**src/rtl/sevseg_pkg.sv**
```systemverilog
// Shared constants and scan FSM state type for the seven-segment scanner.
package sevseg_pkg;

  localparam int unsigned NUM_DIGITS = 8;
  localparam int unsigned DIGIT_W    = 4;

  typedef enum logic {
    StBlank = 1'b0,
    StShow  = 1'b1
  } scan_state_t;

endpackage

```
**src/rtl/sevseg_lz_mask.sv**
```systemverilog
// Combinational leading-zero mask: bit i is cleared when digit i and every digit above it are zero.
module sevseg_lz_mask
  import sevseg_pkg::*;
(
  input  logic [NUM_DIGITS*DIGIT_W-1:0] i_fr_val,
  input  logic                          i_lz_blank,
  output logic [NUM_DIGITS-1:0]         o_mask
);

  // Digit 0 is never suppressed, so an all-zero value still shows one "0".
  always_comb begin
    o_mask = '1;
    for (int i = 1; i < NUM_DIGITS; i++) begin
      if (i_lz_blank && ((i_fr_val >> (DIGIT_W * i)) == '0)) begin
        o_mask[i] = 1'b0;
      end
    end
  end

endmodule

```
**src/rtl/sevseg_scan.sv**
```systemverilog
// Eight-digit common-anode scanner with per-slot blanking, tear-free frame latching and
// optional leading-zero suppression. Feeds sevseg_decode via o_nibble.
module sevseg_scan
  import sevseg_pkg::*;
#(
  parameter int unsigned REFRESH_DIV  = 100000,
  parameter int unsigned BLANK_CYCLES = 1000
) (
  input  logic                          i_clk,
  input  logic                          i_rst,
  input  logic [NUM_DIGITS*DIGIT_W-1:0] i_value,
  input  logic [NUM_DIGITS-1:0]         i_value_dp,
  input  logic                          i_value_valid,
  input  logic [NUM_DIGITS-1:0]         i_digit_en,
  input  logic                          i_lz_blank,
  output logic [NUM_DIGITS-1:0]         o_an,
  output logic [DIGIT_W-1:0]            o_nibble,
  output logic                          o_dp_n,
  output logic [$clog2(NUM_DIGITS)-1:0] o_digit_idx,
  output logic                          o_frame_start
);

  localparam int unsigned CntW = (REFRESH_DIV > 1) ? $clog2(REFRESH_DIV) : 1;
  localparam int unsigned IdxW = $clog2(NUM_DIGITS);
  localparam int unsigned ValW = NUM_DIGITS * DIGIT_W;
  localparam logic [CntW-1:0] CntLast   = CntW'(REFRESH_DIV - 1);
  localparam logic [CntW-1:0] BlankLast = CntW'(BLANK_CYCLES - 1);

  scan_state_t           r_state, w_state_d;
  logic [CntW-1:0]       r_cnt, w_cnt_d;
  logic [IdxW-1:0]       r_idx, w_idx_d;
  logic [ValW-1:0]       r_sh_val, w_sh_val_d, r_fr_val, w_fr_val_d;
  logic [NUM_DIGITS-1:0] r_sh_dp, w_sh_dp_d, r_fr_dp, w_fr_dp_d;
  logic [NUM_DIGITS-1:0] r_an, w_an_d;
  logic [DIGIT_W-1:0]    r_nibble, w_nibble_d;
  logic                  r_dp_n, w_dp_n_d;
  logic                  r_frame_start, w_frame_start_d;
  logic                  w_tc, w_wrap;
  logic [NUM_DIGITS-1:0] w_lz_mask, w_visible;

  sevseg_lz_mask u_lz_mask (
    .i_fr_val  (r_fr_val),
    .i_lz_blank(i_lz_blank),
    .o_mask    (w_lz_mask)
  );

  assign w_visible = i_digit_en & w_lz_mask;

  always_comb begin
    w_tc       = (r_cnt == CntLast);
    w_wrap     = w_tc && (r_idx == IdxW'(NUM_DIGITS - 1));
    w_cnt_d    = w_tc ? '0 : r_cnt + CntW'(1);
    w_idx_d    = w_tc ? r_idx + IdxW'(1) : r_idx;
    w_sh_val_d = i_value_valid ? i_value : r_sh_val;
    w_sh_dp_d  = i_value_valid ? i_value_dp : r_sh_dp;
    // A strobe on the wrap edge bypasses the shadow straight into the new frame.
    w_fr_val_d = w_wrap ? w_sh_val_d : r_fr_val;
    w_fr_dp_d  = w_wrap ? w_sh_dp_d : r_fr_dp;
    w_frame_start_d = w_wrap;

    w_state_d  = r_state;
    w_an_d     = r_an;
    w_nibble_d = r_nibble;
    w_dp_n_d   = r_dp_n;

    if (w_tc) begin
      w_state_d  = StBlank;
      w_an_d     = '1;
      w_nibble_d = w_fr_val_d[DIGIT_W*w_idx_d +: DIGIT_W];
      w_dp_n_d   = ~w_fr_dp_d[w_idx_d];
    end else begin
      unique case (r_state)
        StBlank: begin
          if (r_cnt == BlankLast) begin
            w_state_d = StShow;
            w_an_d    = w_visible[r_idx] ? ~(NUM_DIGITS'(1) << r_idx) : '1;
          end
        end
        StShow: ;
        default: w_state_d = StBlank;
      endcase
    end
  end

  always_ff @(posedge i_clk or posedge i_rst) begin
    if (i_rst) begin
      r_state       <= StBlank;
      r_cnt         <= '0;
      r_idx         <= '0;
      r_sh_val      <= '0;
      r_sh_dp       <= '0;
      r_fr_val      <= '0;
      r_fr_dp       <= '0;
      r_an          <= '1;
      r_nibble      <= '0;
      r_dp_n        <= 1'b1;
      r_frame_start <= 1'b0;
    end else begin
      r_state       <= w_state_d;
      r_cnt         <= w_cnt_d;
      r_idx         <= w_idx_d;
      r_sh_val      <= w_sh_val_d;
      r_sh_dp       <= w_sh_dp_d;
      r_fr_val      <= w_fr_val_d;
      r_fr_dp       <= w_fr_dp_d;
      r_an          <= w_an_d;
      r_nibble      <= w_nibble_d;
      r_dp_n        <= w_dp_n_d;
      r_frame_start <= w_frame_start_d;
    end
  end

  assign o_an          = r_an;
  assign o_nibble      = r_nibble;
  assign o_dp_n        = r_dp_n;
  assign o_digit_idx   = r_idx;
  assign o_frame_start = r_frame_start;

endmodule
```
**config.mk**
```make
export PLATFORM = asap7
export DESIGN_NAME = sevseg_scan
export DESIGN_NICKNAME = d
export VERILOG_FILES = /design/src/rtl/sevseg_pkg.sv /design/src/rtl/sevseg_lz_mask.sv /design/src/rtl/sevseg_scan.sv
export SDC_FILE = /design/constraint.sdc
export NUM_CORES = 1
export LEC_CHECK = 0
export BUFFER_PORTS_ARGS = -buffer_cell BUFx4_ASAP7_75t_R
export CELL_PAD_IN_SITES_DETAIL_PLACEMENT = 1
export CELL_PAD_IN_SITES_GLOBAL_PLACEMENT = 1
export CORE_MARGIN = 1.2
export CORE_UTILIZATION = 44
export CORNER = TC
export DETAILED_ROUTE_END_ITERATION = 7
export PLACE_DENSITY = 0.79
export SETUP_SLACK_MARGIN = 30.0
export SYNTH_ARGS = -nofsm -noshare
export SYNTH_HDL_FRONTEND = slang
export SYNTH_SLANG_ARGS = --single-unit
```
**constraint.sdc**
```tcl
# times in ps, capacitances in fF
create_clock -name i_clk -period 440 [get_ports i_clk]
set_clock_uncertainty 20 [all_clocks]
set_input_delay 22 -clock i_clk [delete_from_list [all_inputs] [get_ports i_clk]]
set_output_delay 22 -clock i_clk [all_outputs]
set_load 10 [all_outputs]
```
After elaboration in Yosys (flattened, before gate mapping) --
Index checks and enable logic that the tools add are counted.
Word-level totals: flip-flop bits (word level) 115, bits of input ports 52, logic and storage cells 65
Cells by class: add/subtract/negate cells 2, magnitude comparators 2, equal/unequal tests 4, shift operators 2, multiplexer cells 24, bitwise logic cells 3, reductions and logical operators 17
Operators with widths (count):
- 32-bit zero test | 7
- 32-bit two-way mux | 2
- 8-bit two-way mux | 6
- 32-bit by 6-bit variable part select with 4-bit output | 1
- 17-bit by 1-bit adder with 17-bit output, second input constant | 1
- 17-bit by 10-bit equality test with 1-bit output, second input constant | 1
- 17-bit equality test, second input constant | 1
- 17-bit two-way mux | 1
- 1-bit two-way mux | 12
- 8-bit AND | 1
- 1-bit logical AND | 8
- 3-bit by 4-bit less-than comparator with 1-bit output, second input constant | 2
- 8-bit NOT | 1
- 1-bit by 3-bit << shifter with 8-bit output, first input constant | 1
- 1-bit binary-select mux with 3-bit select | 2
- 3-bit by 1-bit adder with 3-bit output, second input constant | 1
- 3-bit equality test, second input constant | 1
- 3-bit two-way mux | 1
- 2-bit by 1-bit inequality test with 1-bit output, second input constant | 1
- 2-bit AND reduction | 1
- 2-bit nonzero test | 1
- 1-bit NOT | 1

Longest topological paths before layout --
Gate-level depths: netlist of the first run.
word-level depth 10, gate-level depth with buffers 11, mapped depth without buffers 9

By module --
A second synthesis of the first run with hierarchy kept.
Unflattened totals: cell total of the unflattened synthesis 576, area, all modules 88.719 um2
Modules (own cells, without submodules):
- sevseg_scan | instances 1, cells an instance 559, area an instance 87.086 um2
- sevseg_lz_mask | instances 1, cells an instance 17, area an instance 1.633 um2

Worst setup path before layout of the first run --
OpenSTA, ideal clock, no wires.
kind register to register, from register r_cnt[0], to register r_dp_n (netlist: o_dp_n), library setup time 27.6 ps, arrival time 386.7 ps, data required time 392.4 ps, path slack 5.7 ps, cell stages (with the launch flop) 12, path buffers 2, period minus slack after synthesis 434.3 ps, path through DFFASRHQNx1 -> OR5x1 -> BUFx6f -> OR3x1 -> OR3x1 -> XNOR2x1 -> INVx1 -> BUFx2 -> OA211x2 -> OR3x1 -> OA211x2 -> AOI211x1
On the way: cells in the longest elaborated chain, start to end 6, elaborated cells between the ends (all ways) 7, classes of those cells 1 x eq/ne; 4 x mux; 1 x bitwise; 1 x reduce/logical
RTL lines:
- start, declared | RTL line sevseg_scan.sv:30 | logic [CntW-1:0] r_cnt, w_cnt_d;
- start signal, assigned | RTL line sevseg_scan.sv:100 | r_cnt <= w_cnt_d;
- 17-bit equality test (*) | RTL line sevseg_scan.sv:50 | w_tc = (r_cnt == CntLast);
- 1-bit logical AND | RTL line sevseg_scan.sv:51 | w_wrap = w_tc && (r_idx == IdxW'(NUM_DIGITS - 1));
- 8-bit two-way mux | RTL line sevseg_scan.sv:58 | w_fr_dp_d = w_wrap ? w_sh_dp_d : r_fr_dp;
- 1-bit binary-select mux with 3-bit select | RTL line sevseg_scan.sv:70 | w_dp_n_d = ~w_fr_dp_d[w_idx_d];
- 1-bit two-way mux (not written as such) | RTL line sevseg_scan.sv:70
- 1-bit NOT | RTL line sevseg_scan.sv:70
- end signal, assigned | RTL line sevseg_scan.sv:108 | r_dp_n <= w_dp_n_d;
- end, declared | RTL line sevseg_scan.sv:36 | logic r_dp_n, w_dp_n_d;
Every way passes the cells marked *; elsewhere a longest branch is shown, timed or not. The select of a mux whose other input is x is not followed. A chain may end at the register's enable or synchronous reset.

Final worst setup path of the first run --
from register r_cnt[4], to register r_dp_n (netlist: o_dp_n)
Same word-level chain as after synthesis.

==> impl_results.md, run 1 <==
- Via/cell ratio: 6.45
- Register-to-Register Path Depth: 9
- Setup crit end kind: flop
- Area grow syn2layout: 40.7%
- GRT Resource Usage Total: 0.101
- Simple-gate share of the synthesized area: 0.172
- Setup WS pre-CTS: between 10 and 15 ps
- Layout cell share with drive strength beyond 1: 0.443
- Number of buffers on the longest clock path: 2
- RSZ-0062 raised after global routing: true
- Crit path from: r_cnt[4]
- XOR/XNOR share of the synthesized area: 0.0240
- Vias in the first global route: 6132
- Starting Density: 0.453
- Delay-heaviest family, CP: simple AND/OR/NAND/NOR gates
- Worst-Skew Late Latency: between 80 and 90 ps
- Post-DP HPWL: ~1.2 mm
- Die area: roughly 250 um2
- Period minus WS final: ~420 ps
- Post-Syn Area per Cell: 0.158 um2
- Hold path start: i_digit_en[4]
- Number of remaining DRC errors: 0
- Startpoint types: flop
- Worst min path class: in2reg
- Crit path DAT: between 400 and 500 ps
- Largest family of logic cells by synthesized area: compound AO/OA/AOI/OAI gates
- Highest Clock Rate: 2410 MHz
- CTS Buf Count: 17
- WP depth: 9
- Nets: a little over 900
- Max-cap violation count: 0
- Top-area cell type share of the netlist area: 0.539
- Seq cells post-synth: approximately 120
- Crit-path cells: OR5x1, OR3x1, OR3x1, XNOR2x1, BUFx6f, OA211x2, OR3x1, OA211x2, AOI211x1
- Remaining antenna violation count: 0
- Pwr/cell area: slightly below 6000 nW/um2
- DP Cell Count: roughly 780
- Wire per inst: approximately 2.1 um
- Top cells by area, synth: DFFASRHQNx1 (54%), AO21x1 (7.0%), OA21x2 (5.8%)
- Status: complete, no violations
- Root Buffer: BUFx4
- Syn. warnings: 1
- WP data required: between 400 and 500 ps
- Pins over their slew limit: 0
- Mapped Area: approximately 81 um2
- Fin cells: between 900 and 1000
- Initial DRC Count: ~140
- Largest stage delay on the critical path: between 60 and 70 ps
- Final WS setup: 24.8 ps
- Most frequent CP cell: OR3x1
- Setup TNS: 0 ps
- Final RePlAce weighted congestion: about 0.55
- Clock Sinks: ~120
- Worst slew margin: 0.524
- Vias: 6261
- Maximum fanout along the worst path: 10
- DP Area: 95.6 um2
- # IOs: 69
- Yosys top cell by area: DFFASRHQNx1
- PortBufs: between 60 and 70
- Unique masters post-synth: 32
- Cell area after layout: ~110 um2
- VDD IR max: between 2 and 2.5 mV
- Fin crit share: 0.944
- Std-Cell Rows: 49
- First-pass GRT wire length: roughly 3.2 mm
- RR Startpoint: r_cnt[4]
- TritonRoute pass-1 iters: 4
- Setup violators final: 0
- Routed wire length: 2.06 mm
- Slowest cell on crit path: DFFASRHQNx1
- Adder-Cell Fraction of Synth Area: 0
- Fin. Hold Viols: 0
- Buf+Inv Stages, Crit Path: 1
- Sequential element share of the synthesized area: 0.539
- Die Wd: between 15 and 20 um
- Hold Path Depth: 4
- Compound-Gate Fraction of Synth Area: 0.208
- WS Path Type: reg2reg
- Clock transition at the registers of the reported paths: ~13 ps
- CTS tree: done
- GRT Residual Overflow: 0
- Largest net degree at the start of global routing: 65
- H-tree levels: 4
- Core Area: around 180 um2
- Die Height: about 16 um
- LEAKAGE: around 100 nW
- N_diodes: 0
- Measured slew at the worst slew-check pin: about 150 ps
- Mapped Cells: 510
cell families after synthesis:
kind of cell,after synthesis
other,1
AOI/OAI and AO/OA,155
and+or+nand+nor,152
buffers and inverters,75
DFF,115
xor gates and xnor gates,12
registers in the layout (all words and copies together), names as in the netlist:
name,count
r_sh_val,32
r_cnt,17
r_state,1
r_sh_dp,8
o_nibble,4
o_dp_n,1
r_fr_val,32
o_frame_start,1
o_an,8
r_fr_dp,8
o_digit_idx,3
layout make-up:
type / count / area (um2)
fillers: 1304 / 64.9
clock inverters: 1 / 0.0729
flip-flops and latches: 115 / 43.6
multi-input cells: 319 / 33.0
tie cells: 115 / 5.03
well taps: 98 / 2.86
clock buffers: 31 / 5.22
inverters: 46 / 2.08
repair buffers: 246 / 21.9
power breakdown:
| group | total [W] | leakage (nW) | switching [W] | internal, W |
|---|---|---|---|---|
| logic | 0.0000772 | 73.2 | 0.0000373 | 0.0000397 |
| registers | 0.000223 | 18.5 | 0.00000465 | 0.000218 |
| clock network | 0.000357 | 7.53 | 0.000122 | 0.000235 |
| total | 0.000657 | 99.3 | 0.000164 | 0.000493 |
final timing paths:
check / slack [ps] / end
hold reg to reg: 37 / o_an[2]
max in group asynchronous: 294 / o_an[6]
setup reg to reg: 25 / o_dp_n
hold / removal: 3 / o_an[7]
setup / recovery: 25 / o_dp_n
min in group asynchronous: 6 / r_cnt[4]
synth_stat cells, drive strengths merged:
cell type  instances
AND2              30
AND3              10
AND4               8
AND5               4
AO21              65
AO22               1
AO32               1
AOI21              8
AOI211            13
AOI22              6
AOI221             4
BUF               29
DFFASRHQN        115
INV               46
NAND2             32
NAND3              1
NOR2              45
NOR3               2
OA21              46
OA211              8
OAI21              3
OR2                4
OR3                9
OR4                5
OR5                2
TIEHI              1
XNOR2              5
XOR2               7
stage by stage:
stage | hold slack, ps | total power [W] | utilization
2_1_floorplan | 10.9 | 0.000260 | -
3_3_place_gp | 30.7 | 0.000276 | 0.536
3_5_place_dp | 30.7 | 0.000277 | 0.536
4_1_cts | 0.0549 | 0.000655 | 0.628
5_1_grt | 1.01 | 0.000675 | 0.637
6_report | 2.53 | 0.000657 | 0.637
cell usage in the layout, fill, tap and decap left out, types with 8 or more instances in the layout:
| cell type | count |
|---|---|
| BUFx4 | 69 |
| AND3x1 | 10 |
| DFFASRHQNx1 | 115 |
| AND2x2 | 30 |
| OA21x2 | 46 |
| TIEHIx1 | 115 |
| AND4x1 | 8 |
| NAND2x1 | 26 |
| BUFx2 | 145 |
| AOI211x1 | 13 |
| NOR2x1 | 45 |
| BUFx10 | 21 |
| OR3x1 | 9 |
| INVx1 | 43 |
| AO21x1 | 65 |
| BUFx3 | 31 |
| AOI21x1 | 8 |
| OA211x2 | 8 |
tightest hold or removal path, cell delays in order:
cell and delay (ps):
BUFx4 20, AO32x1 22, AND3x1 40, AOI21x1 14
what timing repair did:
item	in CTS	in global routing
gates resized for setup	2	5
setup endpoints to repair	6	6
pin swaps	3	5
cloned	3	2
hold buffers	136	1
setup buffers	6	9
hold endpoints to repair	109	1
layer usage:
metal  vias to the layer above  global-route usage  wire, um
M1                        2307                   -         -
M2                        3555               0.218       720
M3                         351               0.219      1080
M4                          48              0.0267       196
M5                           0              0.0275        61
M6                           0                   0         0
M7                           -                   0         0
Power figures use the tool's default switching activity.
==> inputs of run 2 (changes only) <==
REMOVE_ABC_BUFFERS = 1   (was default)
==> impl_results.md, run 2 (synthesis gave the netlist of run 1 again) <==
- Core Area: roughly 180 um2
- Nets: 912
- TritonRoute pass-1 iters: 4
- Area grow syn2layout: 38.8%
- Remaining antenna violation count: 0
- Clock Sinks: between 100 and 150
- Vias: 6198
- Final RePlAce weighted congestion: 0.572
- Std-Cell Rows: 49
- Vias in the first global route: roughly 6000
- Setup violators final: 0
- Root Buffer: BUFx4
- Highest Clock Rate: 2460 MHz
- LEAKAGE: 94.4 nW
- Most frequent cells in the layout: BUFx2 (145), DFFASRHQNx1 (115), TIEHIx1 (115)
- Worst-Skew Late Latency: ~83 ps
- Final WS setup: 34.2 ps
- Routed wire length: approximately 2.0 mm
- Largest net degree at the start of global routing: 60
- Wire per inst: between 2 and 2.5 um
- Worst slew margin: 0.317
- Hold WS: -1.02 ps
- Reg-to-Reg End: o_dp_n
- Max-cap violation count: 0
- Layout cell share with drive strength beyond 1: 0.436
- Number of remaining DRC errors: 0
- WL M2: slightly below 700 um
- Clock transition at the registers of the reported paths: about 13 ps
- Status: finished with violations
- H-tree levels: 4
- Setup WS pre-CTS: around 18 ps
- M4 routed WL: 204 um
- Die Wd: approximately 16 um
- Flop-to-flop setup slack: between 30 and 40 ps
- M3 wire len: about 1.1 mm
- Fin crit share: 0.922
- CTS tree: done
- GRT Residual Overflow: 0
- CTS Buf Count: 17
- Fin. Hold Viols: 1
- VDD IR max: approximately 2.8 mV
- WS Path Type: reg2reg
- Post-DP HPWL: around 1.3 mm
- Largest stage delay on the critical path: approximately 69 ps
- WP data required: 480 ps
- RSZ-0062 raised after global routing: true
- Maximum fanout along the worst path: 6
- Die Height: ~16 um
- RR Startpoint: r_cnt[4]
- Crit path from: r_cnt[4]
- First-pass GRT wire length: 3.13 mm
- Pins over their slew limit: 0
- Die area: 254 um2
- Most frequent CP cell: OA211x2
- Number of buffers on the longest clock path: 2
- Initial DRC Count: between 100 and 150
- N_diodes: 0
- PortBufs: approximately 70
- Slowest cell on crit path: OR5x2
- GRT Resource Usage Total: 0.0986
- Starting Density: 0.453
- Largest regs: r_fr_val x32, r_sh_val x32, r_cnt x17
- Via/cell ratio: 6.38
- CP Capture Point: o_dp_n
- Commonest non-fill, non-tap cell in the layout: BUFx2
- Measured slew at the worst slew-check pin: roughly 220 ps
- Pwr/cell area: between 5000 and 6000 nW/um2
- # IOs: 69
- Setup crit end kind: flop
- Register-to-Register Path Depth: 8
- Violated checks: hold timing
- Filler instances: 1312
- Crit path DAT: ~450 ps
- Crit-path cells: OR5x1, OR3x1, OR5x2, BUFx2, OA211x2, AO21x1, OA211x2, AOI211x1
- Period minus WS final: between 400 and 500 ps
- Startpoint types: flop
- Worst min path class: in2async
-- run 2: cell types whose count changed in the layout (fill, tap and decap cells not counted) --
| cell | previous run | this run |
|---|---|---|
| BUFx4f | 0 | 1 |
| BUFx16f | 3 | 0 |
| BUFx12f | 0 | 1 |
| INVx4 | 0 | 3 |
| NAND2x1 | 26 | 32 |
| INVx5 | 0 | 1 |
| INVx2 | 1 | 2 |
| NAND2x2 | 6 | 0 |
| BUFx24 | 1 | 0 |
| BUFx10 | 21 | 18 |
-- run 2: worst max-delay path: cells and delay by family, from the launching register on --
kind            cells  cell delay (ps)
simple gates        3              158
compound gates      4              103
flops               1               61
buf+inv             1               40
-- run 2: layout make-up --
| type | instances | area, um2 | area share |
|---|---|---|---|
| Tap cell | 98 | 2.86 | 0.0255 |
| Clock inverter | 6 | 0.510 | 0.00455 |
| Multi-Input combinational cell | 319 | 32.6 | 0.291 |
| Inverter | 46 | 2.07 | 0.0185 |
| Clock buffer | 26 | 4.59 | 0.0409 |
| Tie cell | 115 | 5.03 | 0.0448 |
| Timing Repair Buffer | 246 | 20.9 | 0.186 |
| Sequential cell | 115 | 43.6 | 0.389 |
-- run 2: worst min-delay path by stage --
stage	cells after the start	slack, ps	endpoint
after floorplan	1	11	r_sh_dp[1]
after global placement	2	36	r_sh_dp[5]
after detailed placement	2	36	r_sh_val[29]
after CTS	5	0.1	r_sh_val[24]
after global routing	5	0.007	r_sh_val[31]
final	4	-1	o_digit_idx[0]
-- run 2: per-layer routing --
layer | vias up | share of wire | track usage
M5 | 0 | 0.023 | 0.0241
M7 | - | 0 | 0
M1 | 2307 | - | -
M4 | 39 | 0.10 | 0.0256
M3 | 354 | 0.53 | 0.217
M2 | 3498 | 0.34 | 0.211
M6 | 0 | 0 | 0
-- run 2: repair_timing --
item / 4_1_cts / 5_1_grt
setup buffers: 2 / 12
gates cloned: 2 / 0
setup endpoints to repair: 6 / 6
hold buffers: 134 / 5
pin swaps: 3 / 3
gates resized for setup: 5 / 1
hold endpoints to repair: 133 / 5
-- run 2: stage by stage --
step | utilization | total power, W | TNS [ps] | instance area, um2 | instances
after floorplan | - | 0.000256 | -3808 | 83.3 | 595
after global placement | 0.534 | 0.000276 | 0 | 95.4 | 784
after detailed placement | 0.534 | 0.000277 | 0 | 95.4 | 784
after CTS | 0.620 | 0.000643 | 0 | 111 | 954
after global routing | 0.628 | 0.000663 | 0 | 112 | 971
final | 0.628 | 0.000646 | 0 | 112 | 971
-- run 2: power by group --
part	total (W)	internal (W)	switching, W
combinational	0.0000772	0.0000401	0.0000371
sequential	0.000223	0.000218	0.00000463
clock	0.000346	0.000215	0.000132
total	0.000646	0.000473	0.000173
